--- src/rtl/keypad_scanner.sv ---
// 4x4 active-low matrix keypad scanner: column multiplexing, frame-level
// debounce of single-key presses/releases, and a valid/ready key code output.
module keypad_scanner #(
    parameter int SCAN_DIV       = 4096,
    parameter int DEBOUNCE_SCANS = 4
) (
    input  logic       clk,
    input  logic       rst,
    input  logic [3:0] row_n,
    output logic [3:0] col_n,
    output logic [3:0] key_code,
    output logic       key_valid,
    input  logic       key_ready,
    output logic       key_held,
    output logic       overrun
);

    // state    | meaning
    // S_IDLE   | no key down, waiting for a single-key frame
    // S_PRESS  | same single key seen for cnt consecutive frames
    // S_HELD   | press confirmed, key still down (no rollover)
    // S_REL    | empty frames seen for cnt consecutive frames
    localparam logic [1:0] S_IDLE  = 2'd0;
    localparam logic [1:0] S_PRESS = 2'd1;
    localparam logic [1:0] S_HELD  = 2'd2;
    localparam logic [1:0] S_REL   = 2'd3;

    localparam int DW = (SCAN_DIV > 1) ? $clog2(SCAN_DIV) : 1;
    localparam int CW = $clog2(DEBOUNCE_SCANS + 1);
    localparam logic [DW-1:0] DWELL_LAST = DW'(SCAN_DIV - 1);
    localparam logic [CW-1:0] CNT_ONE    = CW'(1);
    localparam logic [CW-1:0] CNT_LAST   = CW'(DEBOUNCE_SCANS);

    logic [3:0]    row_s1_q, row_s1_d, row_s2_q, row_s2_d;
    logic [1:0]    col_q, col_d;
    logic [DW-1:0] dwell_q, dwell_d;
    logic [15:0]   frame_q, frame_d;
    logic [1:0]    state_q, state_d;
    logic [CW-1:0] cnt_q, cnt_d;
    logic [3:0]    cand_q, cand_d;
    logic [3:0]    key_code_q, key_code_d;
    logic          key_valid_q, key_valid_d;
    logic          key_held_q, key_held_d;
    logic          overrun_q, overrun_d;

    logic          sample, eval, confirm, single, none;
    logic [3:0]    rows_on, hit_code;
    logic [15:0]   spread, frame_now;
    logic [4:0]    pop;
    logic [CW-1:0] cnt_inc;

    always_comb begin
        row_s1_d    = row_n;
        row_s2_d    = row_s1_q;
        col_d       = col_q;
        frame_d     = frame_q;
        state_d     = state_q;
        cnt_d       = cnt_q;
        cand_d      = cand_q;
        key_code_d  = key_code_q;
        key_valid_d = key_valid_q;
        key_held_d  = key_held_q;
        overrun_d   = 1'b0;
        confirm     = 1'b0;

        sample  = (dwell_q == DWELL_LAST);
        eval    = sample && (col_q == 2'd3);
        dwell_d = sample ? '0 : dwell_q + DW'(1);
        if (sample) begin
            col_d = col_q + 2'd1;
        end

        // Place each row's bit at row*4 and shift it over to the active column.
        rows_on   = ~row_s2_q;
        spread    = {3'b000, rows_on[3], 3'b000, rows_on[2],
                     3'b000, rows_on[1], 3'b000, rows_on[0]};
        frame_now = frame_q | (spread << col_q);
        if (sample) begin
            frame_d = eval ? '0 : frame_now;
        end

        pop      = '0;
        hit_code = '0;
        for (int i = 15; i >= 0; i--) begin
            pop = pop + {4'b0000, frame_now[i]};
            if (frame_now[i]) begin
                hit_code = 4'(i);
            end
        end
        single  = (pop == 5'd1);
        none    = (pop == 5'd0);
        cnt_inc = cnt_q + CNT_ONE;

        // Acceptance is applied before any confirm in the same cycle.
        if (key_valid_q && key_ready) begin
            key_valid_d = 1'b0;
        end

        if (eval) begin
            case (state_q)
                S_IDLE: begin
                    if (single) begin
                        cand_d = hit_code;
                        cnt_d  = CNT_ONE;
                        if (CNT_ONE == CNT_LAST) begin
                            confirm = 1'b1;
                        end else begin
                            state_d = S_PRESS;
                        end
                    end
                end
                S_PRESS: begin
                    if (single && hit_code == cand_q) begin
                        cnt_d = cnt_inc;
                        if (cnt_inc == CNT_LAST) begin
                            confirm = 1'b1;
                        end
                    end else if (single) begin
                        cand_d = hit_code;
                        cnt_d  = CNT_ONE;
                    end else begin
                        state_d = S_IDLE;
                        cnt_d   = '0;
                    end
                end
                S_HELD: begin
                    if (none) begin
                        if (CNT_ONE == CNT_LAST) begin
                            state_d    = S_IDLE;
                            key_held_d = 1'b0;
                            cnt_d      = '0;
                        end else begin
                            state_d = S_REL;
                            cnt_d   = CNT_ONE;
                        end
                    end
                end
                S_REL: begin
                    if (none) begin
                        cnt_d = cnt_inc;
                        if (cnt_inc == CNT_LAST) begin
                            state_d    = S_IDLE;
                            key_held_d = 1'b0;
                            cnt_d      = '0;
                        end
                    end else begin
                        state_d = S_HELD;
                        cnt_d   = '0;
                    end
                end
                default: begin
                    state_d = S_IDLE;
                    cnt_d   = '0;
                end
            endcase
        end

        if (confirm) begin
            state_d    = S_HELD;
            cnt_d      = '0;
            key_held_d = 1'b1;
            if (!key_valid_d) begin
                key_code_d  = hit_code;
                key_valid_d = 1'b1;
            end else begin
                overrun_d = 1'b1;
            end
        end
    end

    always_ff @(posedge clk or negedge rst) begin
        if (!rst) begin
            row_s1_q    <= 4'hF;
            row_s2_q    <= 4'hF;
            col_q       <= '0;
            dwell_q     <= '0;
            frame_q     <= '0;
            state_q     <= S_IDLE;
            cnt_q       <= '0;
            cand_q      <= '0;
            key_code_q  <= '0;
            key_valid_q <= 1'b0;
            key_held_q  <= 1'b0;
            overrun_q   <= 1'b0;
        end else begin
            row_s1_q    <= row_s1_d;
            row_s2_q    <= row_s2_d;
            col_q       <= col_d;
            dwell_q     <= dwell_d;
            frame_q     <= frame_d;
            state_q     <= state_d;
            cnt_q       <= cnt_d;
            cand_q      <= cand_d;
            key_code_q  <= key_code_d;
            key_valid_q <= key_valid_d;
            key_held_q  <= key_held_d;
            overrun_q   <= overrun_d;
        end
    end

    assign col_n     = ~(4'b0001 << col_q);
    assign key_code  = key_code_q;
    assign key_valid = key_valid_q;
    assign key_held  = key_held_q;
    assign overrun   = overrun_q;

endmodule

--- config.mk ---
export PLATFORM = asap7
export DESIGN_NAME = keypad_scanner
export DESIGN_NICKNAME = d
export VERILOG_FILES = /design/src/rtl/keypad_scanner.sv
export SDC_FILE = /design/constraint.sdc
export NUM_CORES = 1
export LEC_CHECK = 0
export BUFFER_PORTS_ARGS = -buffer_cell BUFx2_ASAP7_75t_R
export CORE_MARGIN = 1
export CORE_UTILIZATION = 39
export CORNER = BC
export DETAILED_ROUTE_END_ITERATION = 12
export PLACE_DENSITY = 0.54
export SLEW_MARGIN = 20
export SYNTH_ARGS = -nofsm -noshare
export SYNTH_HDL_FRONTEND = slang
export SYNTH_SLANG_ARGS = --single-unit
export TNS_END_PERCENT = 10
--- constraint.sdc ---
# times in ps, capacitances in fF
create_clock -name clk -period 830 [get_ports clk]
set_input_delay 41.5 -clock clk [delete_from_list [all_inputs] [get_ports clk]]
set_output_delay 41.5 -clock clk [all_outputs]
set_load 2 [all_outputs]
# ---- Word level (Yosys, flattened, before mapping)
# Cells that the tools add are included.
dict set report word_totals {
  in_bits 7
  wordCells 117
  register_bits 54
}
dict set report classes {
  n_reduce_logical 15
  shifts 2
  bitwise 4
  eq_ne 14
  muxes 52
  addsub 18
}
# op count
set ops {}
lappend ops {{two-way mux 4 bit} 18}
lappend ops {{adder 5 x 1 -> 5 bit} 11}
lappend ops {{two-way mux 3 bit} 7}
lappend ops {{two-way mux 16 bit} 1}
lappend ops {{two-way mux 2 bit} 8}
lappend ops {{bitwise OR 16 bit} 1}
lappend ops {{left shift 13 x 2 -> 16 bit} 1}
lappend ops {{two-way mux 1 bit} 14}
lappend ops {{adder 12 x 1 -> 12 bit (second input constant)} 1}
lappend ops {{equality test 12 bit (second input constant)} 1}
lappend ops {{two-way mux 12 bit} 1}
lappend ops {{inequality test 3 bit (second input constant)} 4}
lappend ops {{one-hot mux 3 bit (4 select lines)} 1}
lappend ops {{nonzero test 2 bit} 5}
lappend ops {{NOT 4 bit} 2}
lappend ops {{one-hot mux 2 bit (4 select lines)} 1}
lappend ops {{one-hot mux 4 bit (2 select lines)} 1}
lappend ops {{equality test 2 bit (second input constant)} 3}
lappend ops {{AND reduction 3 bit} 2}
lappend ops {{AND reduction 6 bit} 1}
lappend ops {{adder 4 x 1 -> 5 bit} 1}
lappend ops {{equality test 5 x 1 -> 1 bit (second input constant)} 1}
lappend ops {{logical NOT 5 bit} 1}
lappend ops {{adder 3 x 1 -> 4 bit} 1}
lappend ops {{15 further kinds} 17}

# ---- Depth between registers and ports, before layout
# Gate-level depths: netlist (run 1).
dict set report depth {
  word_depth 26
  depth_mapped 22
  ltp_nobuf 20
}

# ---- Worst setup path after synthesis (run 1)
# Ideal clock, no wire load.
dict set report synth_path {
  path_type {register -> register}
  from {register col_q[1]}
  to {register state_q[0]}
  t_arrival_ps 584.9
  path_stages_with_launch 22
  synth_period_minus_slack_ps 599.6
  setup_slack_ps 230.4
  setup_ps 14.6
  cell_sequence {DFFASRHQNx1 BUFx3 BUFx4f NAND2x1 OAI21x1 INVx1 FAx1 INVx1 FAx1 XOR2x2 XNOR2x2 FAx1 OR2x2 FAx1 XOR2x2 XNOR2x2 AND4x1 AND3x1 OA31x2 OA21x2 XNOR2x1 AO21x2}
}
dict set report synth_between {
  elab_chain_len 25
  word_cells_on_any_way 53
}
# item line
set synth_lines {}
lappend synth_lines {{start, declared} 35} ;# logic [1:0] col_q, col_d;
lappend synth_lines {{start signal, assigned} 188} ;# col_q <= col_d;
lappend synth_lines {{parallel branches: the longest is 25 deep, another holds adder 4 x 1 -> 5 bit} --}
lappend synth_lines {{end signal, assigned} 191} ;# state_q <= state_d;
lappend synth_lines {{end, declared} 38} ;# logic [1:0] state_q, state_d;
# Several ways; the timed one is not identified. The select of a mux whose other input is x is not followed.
# A chain may end at the register's enable or synchronous reset.

# ---- Final worst setup path (run 1)
# Same ends and word-level chain as after synthesis.

==> reports/qor.tcl, run 1 <==
set qor(design.final.nets) 441
set qor(power_per_unit_of_standard_cell_area_nw_per_um2) 2390
set qor(maxSlewViolCount) 0
set qor(ctsRootBufferMaster) {BUFx4_ASAP7_75t_R}
set qor(reg2reg_setup_slack_ps) 166
set qor(finalSetupViolCount) 0
set qor(synth_most_common_cell) {DFFASRHQNx1_ASAP7_75t_R}
set qor(grt_max_degree) 55
set qor(leakage_nw) 29.7
set qor(slew_headroom) 0.416
set qor(synthDominantCellAreaShare) 0.400
set qor(mappedNetlistArea_sq_um) 51.1
set qor(vdd_drop_max_v) 0.000964
set qor(die_height_microns) 13.4
set qor(totalNegativeSetupSlack_ps) 0
set qor(worst-endpoint-required_ps) 864
set qor(synth_cell_types) 41
set qor(numCtsBuffers) 5
set qor(drive_gt1_frac) 0.296
set qor(worst-setup-path-type) {flip-flop to flip-flop}
set qor(start_kind) {flip-flop}
set qor(htree_num_levels) 2
set qor(numClockSinks) 54
set qor(post_synth_main_area_contributors) {DFFASRHQNx1_ASAP7_75t_R (40%), AOI211x1_ASAP7_75t_R (4.1%), NAND2x1_ASAP7_75t_R (4.1%), INVx1_ASAP7_75t_R (3.8%), XOR2x2_ASAP7_75t_R (3.8%)}
set qor(critPathCaptureType) {flip-flop}
set qor(clk_path_buf_depth) 2
set qor(area_growth_pct) 13.0
set qor(fin_skew_ps) 4.35
set qor(grt_first_pass_wirelength_mm) 1.50
set qor(detailedRoute.firstPassIterationCount) 3
set qor(yosysSeqAreaShare) 0.400
set qor(netlist_top_cells_count) {DFFASRHQNx1_ASAP7_75t_R (54), INVx1_ASAP7_75t_R (44), NAND2x1_ASAP7_75t_R (24)}
set qor(row_count) 42
set qor(initialDrtViolationCount) 65
set qor(post_placement_worst_setup_slack_ps) 170
set qor(yosys_register_bits) 54
set qor(buffer_ports.inserted) 17
set qor(hpwl_microns) 702
set qor(route.vias.total) 3297
set qor(synthFlopType) {DFFASRHQNx1_ASAP7_75t_R}
set qor(cts_repair_resize_count) 0
set qor(setup_slack_ps) 166
set qor(n_antenna_cell) 0
set qor(ys_warn_count) 1
set qor(clkTransAtPathRegs_ps) 25
set qor(place.gp.congestion) 0.532
set qor(core_area_sq_um) 129
set qor(async_reset_ff_frac) 1.00
set qor(maxClockFrequency_mhz) 1510
set qor(start_util) 0.396
set qor(timing_worst_slew_pin_value_ps) 187
set qor(routed_via_density) 6.46
set qor(drv_cap) 0
set qor(avgSynthCellArea_sq_um) 0.145
set qor(yosysTopAreaCell) {DFFASRHQNx1_ASAP7_75t_R}
set qor(drc) 0
set qor(die-width_microns) 13.4
set qor(cp_max_fo) 15
set qor(hold_path.class) {primary input to flip-flop}
set qor(finalCriticalPeriod_ps) 664
set qor(finalHoldViolations) 0
set qor(floorplan.die_area_sq_um) 181
set qor(totalWireLength_microns) 916
set qor(grt_remaining_overflow) 0
set qor(grt_setup_unrepaired) {false}
set qor(design.portCount) 18
set qor(synthCells) 352
set qor(number_of_global_route_vias_before_repair) 3159
set qor(worst-endpoint-arrival_ps) 698
set qor(finalCritPeriodShare) 0.800
set qor(tritoncts) {done}
set qor(worstSkewPairLatency_ps) 48
set qor(fin_worst_hold_slack_ps) 2.68
set qor(antenna_violating_nets_post_route) 0
set qor(run_status) {completed}
set qor(route.detailed.wl_per_inst_microns) 1.80
set qor(global_route.usage.total) 0.0651
==> placed cells by master (no fill, tap or decap), types with 3 or more instances in the layout <==
cell type	count
INVx1_ASAP7_75t_R	44
OA21x2_ASAP7_75t_R	17
AOI211x1_ASAP7_75t_R	12
XNOR2x2_ASAP7_75t_R	8
DFFASRHQNx1_ASAP7_75t_R	54
OR4x1_ASAP7_75t_R	6
AO21x1_ASAP7_75t_R	18
AND3x1_ASAP7_75t_R	13
OA211x2_ASAP7_75t_R	13
BUFx4_ASAP7_75t_R	5
NOR3x1_ASAP7_75t_R	5
NAND2x1_ASAP7_75t_R	24
TIEHIx1_ASAP7_75t_R	54
AND2x2_ASAP7_75t_R	19
OR5x1_ASAP7_75t_R	5
OR3x1_ASAP7_75t_R	10
OAI21x1_ASAP7_75t_R	12
AOI21x1_ASAP7_75t_R	5
NOR2x1_ASAP7_75t_R	13
FAx1_ASAP7_75t_R	9
AND4x1_ASAP7_75t_R	9
INVx2_ASAP7_75t_R	3
OR2x2_ASAP7_75t_R	11
XOR2x2_ASAP7_75t_R	12
BUFx2_ASAP7_75t_R	24
==> critical path, cell delays in order, from the launching register on <==
cell and delay [ps]:
DFFASRHQNx1_ASAP7_75t_R 87, NOR2x1_ASAP7_75t_R 34, AO21x1_ASAP7_75t_R 31, FAx1_ASAP7_75t_R 65, FAx1_ASAP7_75t_R 54, XOR2x2_ASAP7_75t_R 31, XNOR2x2_ASAP7_75t_R 26, FAx1_ASAP7_75t_R 86
OR2x2_ASAP7_75t_R 32, FAx1_ASAP7_75t_R 22, XOR2x2_ASAP7_75t_R 34, XNOR2x2_ASAP7_75t_R 22, AND4x1_ASAP7_75t_R 25, AND3x1_ASAP7_75t_R 20, OA31x2_ASAP7_75t_R 26, OA21x2_ASAP7_75t_R 21
XNOR2x1_ASAP7_75t_R 16, AO21x2_ASAP7_75t_R 15
==> stage by stage <==
step                      instances  area, sq um  utilization  total power [mW]
after floorplan                 405         53.4            -            0.0806
after detailed placement        495         56.2        0.435            0.0845
after global placement          495         56.2        0.435            0.0844
final                           510         57.8        0.447             0.138
after global routing            510         57.8        0.447             0.144
after CTS                       507         57.5        0.445             0.140
==> kinds of logic after synthesis <==
| family | after synthesis | synth area share |
|---|---|---|
| simple gates | 122 | 0.232 |
| fa+ha+maj | 10 | 0.0385 |
| other cells | 1 | 0.000856 |
| compound gates | 85 | 0.201 |
| buf+inv | 59 | 0.0613 |
| xor+xnor | 21 | 0.0662 |
| flops | 54 | 0.400 |
==> cell type report <==
type | instances | area, sq um
Inverter | 48 | 2.19
Clock inverter | 3 | 0.554
Fill cell | 659 | 71.5
Tap cell | 84 | 2.45
Sequential cell | 54 | 20.5
Clock buffer | 5 | 0.510
Tie cell | 54 | 2.36
Multi-Input combinational cell | 238 | 27.5
Timing Repair Buffer | 24 | 1.75
==> where the power goes <==
group          switching, mW  leakage (nW)  total, mW  internal, mW
clock network         0.0365         0.659     0.0548        0.0183
logic                 0.0130          23.3     0.0215       0.00846
registers           0.000824          5.75     0.0617        0.0608
==> worst paths after layout <==
| check | from | endpoint | depth (start not counted) |
|---|---|---|---|
| setup / recovery | col_q[1] | state_q[0] | 17 |
| hold / removal | row_n[0] | row_s1_q[0] | 2 |
| min in group asynchronous | rst | dwell_q[6] | 1 |
| setup reg to reg | col_q[1] | state_q[0] | 17 |
| max in group asynchronous | rst | row_s2_q[2] | 1 |
| hold reg to reg | row_s1_q[3] | row_s2_q[3] | 1 |
==> routing by layer <==
metal / up-vias / part of all wire / GRT usage / wire (microns)
M2: 1886 / 0.40 / 0.144 / 364
M1: 1270 / - / - / -
M4: 13 / 0.063 / 0.0229 / 58
M5: 0 / 0.013 / 0.0125 / 12
M7: - / 0 / 0 / 0
M3: 128 / 0.53 / 0.137 / 481
M6: 0 / 0 / 0 / 0
==> flip-flops by register name, indices dropped and copies added (netlist names), 3 cells and up <==
| register | flops |
|---|---|
| cnt_q | 3 |
| row_s1_q | 4 |
| row_s2_q | 4 |
| dwell_q | 12 |
| cand_q | 4 |
| key_code | 4 |
| frame_q | 16 |
==> repair_timing <==
item | in CTS | in global routing
hold buffers | 4 | 3
setup buffers | 0 | 0
endpoints found under the setup margin | 0 | 0
hold endpoints to repair | 4 | 3
(Power assumes the default switching activity.)
==> inputs of run 2 (changes only) <==
PLACE_DENSITY = 0.56   (was 0.54)
clock period = 560 ps   (was 830 ps; I/O delays follow)
==> reports/qor.tcl, run 2 (synthesis gave the netlist of run 1 again) <==
set qor(finalCritPeriodShare) 0.974 ;# +0.175
set qor(slew_headroom) 0.411 ;# -0.00426
set qor(clk_path_buf_depth) 2 ;# unchanged
set qor(route.vias.total) 3368 ;# +2.2%
set qor(critPathMostFrequentCell) {FAx1_ASAP7_75t_R}
set qor(worstSkewPairLatency_ps) 46 ;# -2 ps
set qor(die_height_microns) 13.4 ;# unchanged
set qor(cp_cell_sequence) {BUFx6f -> INVx4 -> NAND2x2 -> OA21x2 -> INVx2 -> FAx1 -> FAx1 -> XOR2x2 -> XNOR2x2 -> FAx1 -> OR2x2 -> FAx1 -> XOR2x2 -> XNOR2x2 -> AND4x1 -> AND3x1 -> OA31x2 -> OA21x2 -> XNOR2x1 -> AO21x2}
set qor(numClockSinks) 54 ;# unchanged
set qor(worst-endpoint-required_ps) 593 ;# -271 ps
set qor(clkTransAtPathRegs_ps) 22 ;# -3 ps
set qor(core_area_sq_um) 129 ;# unchanged
set qor(drive_gt1_frac) 0.336 ;# +0.0398
set qor(place.gp.congestion) 0.519 ;# -2.5%
set qor(critPathCaptureType) {flip-flop}
set qor(cp_peak_stage_delay_ps) 51 ;# -37 ps
set qor(vdd_drop_max_v) 0.00160 ;# +66%
set qor(hold_path.class) {primary input to flip-flop}
set qor(route.detailed.wl_per_inst_microns) 1.72 ;# -4.1%
set qor(ctsRootBufferMaster) {BUFx4_ASAP7_75t_R}
set qor(initialDrtViolationCount) 77 ;# +18%
set qor(run_status) {completed}
set qor(finalSetupViolCount) 0 ;# unchanged
set qor(leakage_nw) 32.1 ;# +8.1%
set qor(maxClockFrequency_mhz) 1830 ;# +22%
set qor(n_antenna_cell) 0 ;# unchanged
set qor(fin_area_sq_um) 59.4 ;# +2.9%
set qor(worst-r2r-cell-count) 20 ;# +3
set qor(crit-reg2reg-launch) {col_q[0]}
set qor(tritoncts) {done}
set qor(buffers_and_inverters_on_the_worst_path) 3 ;# +3
set qor(power_per_unit_of_standard_cell_area_nw_per_um2) 3380 ;# +41%
set qor(design.final.nets) 462 ;# +4.8%
set qor(finalCriticalPeriod_ps) 546 ;# -118 ps
set qor(critical-path-top-delay-family) {adder cells}
set qor(timing_worst_slew_pin_value_ps) 188 ;# +1.36 ps
set qor(design.portCount) 18 ;# unchanged
set qor(final_cell_mix) {DFFASRHQNx1_ASAP7_75t_R (54), TIEHIx1_ASAP7_75t_R (54), INVx1_ASAP7_75t_R (43), BUFx2_ASAP7_75t_R (27), NAND2x1_ASAP7_75t_R (23)}
set qor(placed_cell_area_sq_um) 57.4 ;# +2.2%
set qor(totalWireLength_microns) 915 ;# -0.11%
set qor(numCtsBuffers) 5 ;# unchanged
set qor(regMostFlops) {frame_q}
set qor(drv_cap) 0 ;# unchanged
set qor(reg2reg_to) {state_q[0]}
set qor(grt_max_degree) 55 ;# unchanged
set qor(flip_flop_count_of_the_largest_register_after_layout) 16 ;# unchanged
set qor(worst-setup-path-type) {flip-flop to flip-flop}
set qor(start_util) 0.396 ;# unchanged
set qor(totalNegativeSetupSlack_ps) 0 ;# unchanged
set qor(area_growth_pct) 16.3
set qor(start_kind) {flip-flop}
set qor(routed_via_density) 6.34 ;# -1.9%
set qor(number_of_global_route_vias_before_repair) 3164 ;# +0.16%
set qor(antenna_violating_nets_post_route) 0 ;# unchanged
set qor(maxSlewViolCount) 0 ;# unchanged
set qor(die-width_microns) 13.4 ;# unchanged
set qor(post-route-util) 0.460 ;# +0.0130
set qor(fill_cells) 669 ;# +1.5%
set qor(reg.largest.list) {frame_q x16, dwell_q x12}
set qor(reg2reg_setup_slack_ps) 14 ;# -152 ps
set qor(worstSetupStartpoint) {col_q[0]}
set qor(htree_num_levels) 2 ;# unchanged
set qor(worst-endpoint-arrival_ps) 579 ;# -120 ps
set qor(cp_max_fo) 7 ;# -8
set qor(grt_first_pass_wirelength_mm) 1.55 ;# +3.4%
set qor(row_count) 42 ;# unchanged
set qor(fin_skew_ps) 3.59 ;# -0.763 ps
set qor(detailedRoute.firstPassIterationCount) 4 ;# +1
set qor(drc) 0 ;# unchanged
set qor(crit_path_end) {state_q[0]}
set qor(power_mw) 0.201 ;# +46%
set qor(floorplan.die_area_sq_um) 181 ;# unchanged
set qor(worstSetupPathDepth) 20 ;# +3
set qor(finalHoldViolations) 0 ;# unchanged
set qor(global_route.usage.total) 0.0670 ;# +0.00192
set qor(grt_remaining_overflow) 0 ;# unchanged
set qor(slowest_stage) {FAx1_ASAP7_75t_R}
set qor(fin_worst_hold_slack_ps) 2.45 ;# -0.239 ps
set qor(hpwl_microns) 701 ;# -0.11%
set qor(buffer_ports.inserted) 17 ;# unchanged
run 2: routing by layer:
layer / vias to the layer above / wire length, microns / global-route usage
M7: - / 0 / 0
M6: 0 / 0 / 0
M3: 111 / 473 / 0.136
M4: 16 / 53 / 0.0195
M5: 0 / 15 / 0.0172
M2: 1928 / 374 / 0.155
M1: 1313 / - / -
run 2: area by class of cell:
class                           instances  area (sq um)  area share
Clock buffer                            7         0.656      0.0110
Clock inverter                          1        0.0729     0.00123
Inverter                               48          2.20      0.0370
Multi-Input combinational cell        238          27.6       0.464
Sequential cell                        54          20.5       0.344
Tap cell                               84          2.45      0.0412
Tie cell                               54          2.36      0.0397
Timing Repair Buffer                   45          3.63      0.0611
run 2: timing repair:
action / 4_1_cts / 5_1_grt
gates resized for setup: 0 / 2
cloned: 0 / 0
setup buffers: 1 / 6
endpoints found under the hold margin: 4 / 0
hold buffers: 8 / 0
pin swaps: 0 / 7
setup endpoints to repair: 1 / 12
run 2: worst min path at each step:
stage / endpoint / slack [ps] / depth (start not counted) / from
floorplan: row_s1_q[0] / 2 / 0 / rst
global placement: row_s1_q[0] / 29 / 1 / row_n[0]
detailed placement: row_s1_q[1] / 29 / 1 / row_n[1]
CTS: key_valid / 0.8 / 3 / key_ready
global route: row_s1_q[3] / 0.6 / 3 / row_n[3]
finish: key_valid / 2 / 3 / key_ready
run 2: worst reg2reg max path, stage by stage (launching register included):
cell	delay, ps
DFFASRHQNx1_ASAP7_75t_R	48
BUFx6f_ASAP7_75t_R	20
INVx4_ASAP7_75t_R	8
NAND2x2_ASAP7_75t_R	8
OA21x2_ASAP7_75t_R	23
INVx2_ASAP7_75t_R	10
FAx1_ASAP7_75t_R	42
FAx1_ASAP7_75t_R	51
XOR2x2_ASAP7_75t_R	31
XNOR2x2_ASAP7_75t_R	27
FAx1_ASAP7_75t_R	47
OR2x2_ASAP7_75t_R	23
FAx1_ASAP7_75t_R	21
XOR2x2_ASAP7_75t_R	31
XNOR2x2_ASAP7_75t_R	22
AND4x1_ASAP7_75t_R	25
AND3x1_ASAP7_75t_R	20
OA31x2_ASAP7_75t_R	26
OA21x2_ASAP7_75t_R	21
XNOR2x1_ASAP7_75t_R	16
AO21x2_ASAP7_75t_R	15
run 2: power by group:
| group | leakage, nW | switching, mW | internal [mW] |
|---|---|---|---|
| sequential | 5.75 | 0.000745 | 0.0902 |
| combinational | 25.8 | 0.0208 | 0.0154 |
| clock | 0.516 | 0.0466 | 0.0271 |
| total | 32.1 | 0.0681 | 0.133 |
run 2: metrics by stage:
stage	cells	setup slack, ps
6_report	531	14.4
5_1_grt	531	-0.373
4_1_cts	525	0.0810
3_5_place_dp	508	0.412
3_3_place_gp	508	8.99
2_1_floorplan	405	-31.1
==> inputs of run 3 (changes only) <==
ABC_AREA = 1   (was default)
HOLD_SLACK_MARGIN = 6.0   (was default)
==> reports/qor.tcl, run 3 <==
set qor(run_status) {completed}
set qor(finalHoldViolations) 0 ;# unchanged
set qor(cp_cell_sequence) {BUFx6f -> INVx8 -> NAND2x2 -> OA21x2 -> INVx2 -> FAx1 -> FAx1 -> INVx1 -> XOR2x2 -> XOR2x2 -> FAx1 -> INVx1 -> NAND2x2 -> FAx1 -> INVx1 -> XOR2x2 -> NOR2x1 -> AND3x2 -> OA21x2 -> NAND2x2 -> NOR2x2 -> NAND2x1 -> XOR2x2}
set qor(clk_path_buf_depth) 2 ;# unchanged
set qor(routed-wl-m4_microns) 48 ;# -9.4%
set qor(synthCells) 358 ;# +1.7%
set qor(fin_skew_ps) 3.81 ;# +0.219 ps
set qor(worst-endpoint-required_ps) 593 ;# about the same
set qor(worst-r2r-cell-count) 23 ;# +15%
set qor(ys_warn_count) 1 ;# unchanged
set qor(numCtsBuffers) 5 ;# unchanged
set qor(core_area_sq_um) 125 ;# -3.3%
set qor(htree_num_levels) 2 ;# unchanged
set qor(route.detailed.wl_per_inst_microns) 1.50 ;# -13%
set qor(synthDominantCellAreaShare) 0.408 ;# +0.00756
set qor(cp_peak_stage_delay_ps) 47 ;# -3 ps
set qor(n_antenna_cell) 0 ;# unchanged
set qor(die-width_microns) 13.3 ;# -0.80%
set qor(cp_max_fo) 6 ;# -1
set qor(die_height_microns) 13.3 ;# -0.80%
set qor(maxClockFrequency_mhz) 1850 ;# +0.89%
set qor(yosysTopAreaCell) {DFFASRHQNx1_ASAP7_75t_R}
set qor(m2Wirelength_microns) 329 ;# -12%
set qor(hold_path.class) {primary input to flip-flop}
set qor(route.vias.total) 3008 ;# -11%
set qor(regMostFlops) {frame_q}
set qor(yosys_register_bits) 54 ;# unchanged
set qor(worst-setup-path-type) {flip-flop to flip-flop}
set qor(finalCritPeriodShare) 0.966 ;# -0.00860
set qor(post-route-util) 0.459 ;# -0.000611
set qor(fill_cells) 653 ;# -2.4%
set qor(worstSetupPathDepth) 23 ;# +15%
set qor(slowest_stage) {FAx1_ASAP7_75t_R}
set qor(clkTransAtPathRegs_ps) 24 ;# +2 ps
set qor(global_route.usage.total) 0.0590 ;# -0.00805
set qor(leakage_nw) 31.2 ;# -2.9%
set qor(power_per_unit_of_standard_cell_area_nw_per_um2) 3620 ;# +7.0%
set qor(flip_flop_count_of_the_largest_register_after_layout) 16 ;# unchanged
set qor(timing_worst_slew_pin_value_ps) 201 ;# +13.0 ps
set qor(maxSlewViolCount) 0 ;# unchanged
set qor(worst-endpoint-arrival_ps) 574 ;# -5 ps
set qor(final_cell_mix) {INVx1_ASAP7_75t_R (71), DFFASRHQNx1_ASAP7_75t_R (54), TIEHIx1_ASAP7_75t_R (54), NAND2x1_ASAP7_75t_R (30), BUFx2_ASAP7_75t_R (30)}
set qor(area_growth_pct) 14.4
set qor(critical-path-top-delay-family) {adder cells}
set qor(floorplan.die_area_sq_um) 178 ;# -1.6%
set qor(m3_length_microns) 399 ;# -16%
set qor(drive_gt1_frac) 0.297 ;# -0.0389
set qor(placed_cell_area_sq_um) 55.2 ;# -3.8%
set qor(buffers_and_inverters_on_the_worst_path) 6 ;# +3
set qor(detailedRoute.firstPassIterationCount) 2 ;# -2
set qor(antenna_violating_nets_post_route) 0 ;# unchanged
set qor(post_synth_main_area_contributors) {DFFASRHQNx1_ASAP7_75t_R (41%), XOR2x2_ASAP7_75t_R (7.0%), INVx1_ASAP7_75t_R (6.4%), OAI21x1_ASAP7_75t_R (6.0%), NAND2x1_ASAP7_75t_R (5.2%)}
set qor(numClockSinks) 54 ;# unchanged
set qor(hpwl_microns) 602 ;# -14%
set qor(tritoncts) {done}
set qor(fin_area_sq_um) 57.4 ;# -3.4%
set qor(start_util) 0.402 ;# +0.00595
set qor(number_of_global_route_vias_before_repair) 2924 ;# -7.6%
set qor(routed_via_density) 5.71 ;# -10%
set qor(synth_cell_types) 37 ;# -9.8%
set qor(finalSetupViolCount) 0 ;# unchanged
set qor(grt_first_pass_wirelength_mm) 1.36 ;# -12%
set qor(whs_path_depth) 4 ;# +1
set qor(critPathCaptureType) {flip-flop}
set qor(buffer_ports.inserted) 17 ;# unchanged
set qor(synthFlopType) {DFFASRHQNx1_ASAP7_75t_R}
set qor(mappedNetlistArea_sq_um) 50.2 ;# -1.9%
set qor(design.final.nets) 460 ;# -0.43%
set qor(drc) 0 ;# unchanged
set qor(drv_cap) 0 ;# unchanged
set qor(grt_remaining_overflow) 0 ;# unchanged
set qor(avgSynthCellArea_sq_um) 0.140 ;# -3.5%
set qor(slew_headroom) 0.371 ;# -0.0407
set qor(start_kind) {flip-flop}
set qor(totalWireLength_microns) 790 ;# -14%
set qor(reg.largest.list) {frame_q x16, dwell_q x12}
set qor(netlist_top_cells_count) {INVx1_ASAP7_75t_R (73), DFFASRHQNx1_ASAP7_75t_R (54), NAND2x1_ASAP7_75t_R (30)}
set qor(synth_most_common_cell) {INVx1_ASAP7_75t_R}
set qor(ctsRootBufferMaster) {BUFx4_ASAP7_75t_R}
set qor(design.portCount) 18 ;# unchanged
set qor(place.gp.congestion) 0.547 ;# +5.4%
set qor(grt_max_degree) 55 ;# unchanged
set qor(initialDrtViolationCount) 62 ;# -19%
set qor(row_count) 41 ;# -2.4%
set qor(most_common_cell_after_layout_fill_and_taps_aside) {INVx1_ASAP7_75t_R}
set qor(finalCriticalPeriod_ps) 541 ;# -4.81 ps
set qor(yosysSeqAreaShare) 0.408 ;# +0.00756
set qor(async_reset_ff_frac) 1.00 ;# unchanged
set qor(vdd_drop_max_v) 0.00230 ;# +44%
set qor(worstSkewPairLatency_ps) 46 ;# about the same
[run 3: tightest hold or removal path, cell delays in order]
cell and delay [ps]:
BUFx2_ASAP7_75t_R 10, BUFx2_ASAP7_75t_R 12, BUFx2_ASAP7_75t_R 12, BUFx2_ASAP7_75t_R 12
[run 3: path summary, 6_finish.rpt]
| check | slack (ps) | from | to |
|---|---|---|---|
| min | 14 | row_n[2] | row_s1_q[2] |
| max | 19 | col_q[0] | state_q[0] |
| min reg2reg | 31 | row_s1_q[2] | row_s2_q[2] |
| max in group asynchronous | 461 | rst | row_s2_q[0] |
| min in group asynchronous | 16 | rst | key_code[3] |
| max reg2reg | 19 | col_q[0] | state_q[0] |
[run 3: through the flow]
stage | instances | total power, mW | setup TNS, ps | hold WS [ps] | setup WS [ps]
6_report | 527 | 0.208 | 0 | 13.7 | 19.2
5_1_grt | 527 | 0.216 | -0.975 | 10.9 | -0.975
4_1_cts | 524 | 0.209 | 0 | 12.4 | 1.33
3_5_place_dp | 503 | 0.124 | 0 | 29.1 | 4.39
3_3_place_gp | 503 | 0.124 | 0 | 29.1 | 11.0
2_1_floorplan | 411 | 0.118 | 0 | 2.21 | 27.6
[run 3: routing by layer]
metal,up-vias,part of all wire,global-route usage
M3,92,0.51,0.118
M7,-,0,0
M1,1189,-,-
M4,10,0.061,0.0204
M6,0,0,0
M5,0,0.016,0.0153
M2,1717,0.42,0.136
[run 3: cell families (layout without fill, tap and decap cells)]
kind of cell,after synthesis,in the layout,share of synthesized area
compound gates,79,79,0.173
xor+xnor,23,23,0.0735
fa+ha+maj,10,10,0.0392
buf+inv,90,124,0.102
flops,54,54,0.408
other cells,1,54,0.000872
simple gates,101,101,0.204
[run 3: area by class of cell]
class / instances / area (sq um) / area share
Tap cell: 82 / 2.39 / 0.0417
Sequential cell: 54 / 20.5 / 0.357
Clock buffer: 6 / 0.685 / 0.0119
Tie cell: 54 / 2.36 / 0.0412
Multi-Input combinational cell: 213 / 24.6 / 0.428
Timing Repair Buffer: 38 / 3.00 / 0.0523
Inverter: 78 / 3.69 / 0.0643
Clock inverter: 2 / 0.204 / 0.00356
[run 3: what timing repair did]
action,CTS,global route
setup buffers,0,3
pin swaps,0,3
gates resized for setup,1,3
setup endpoints to repair,2,10
hold buffers,13,0
hold endpoints to repair,6,0
[run 3: where the power goes]
part           switching [mW]  internal (mW)  total [mW]
sequential           0.000880         0.0900      0.0909
combinational          0.0210         0.0127      0.0337
clock                  0.0503         0.0327      0.0830
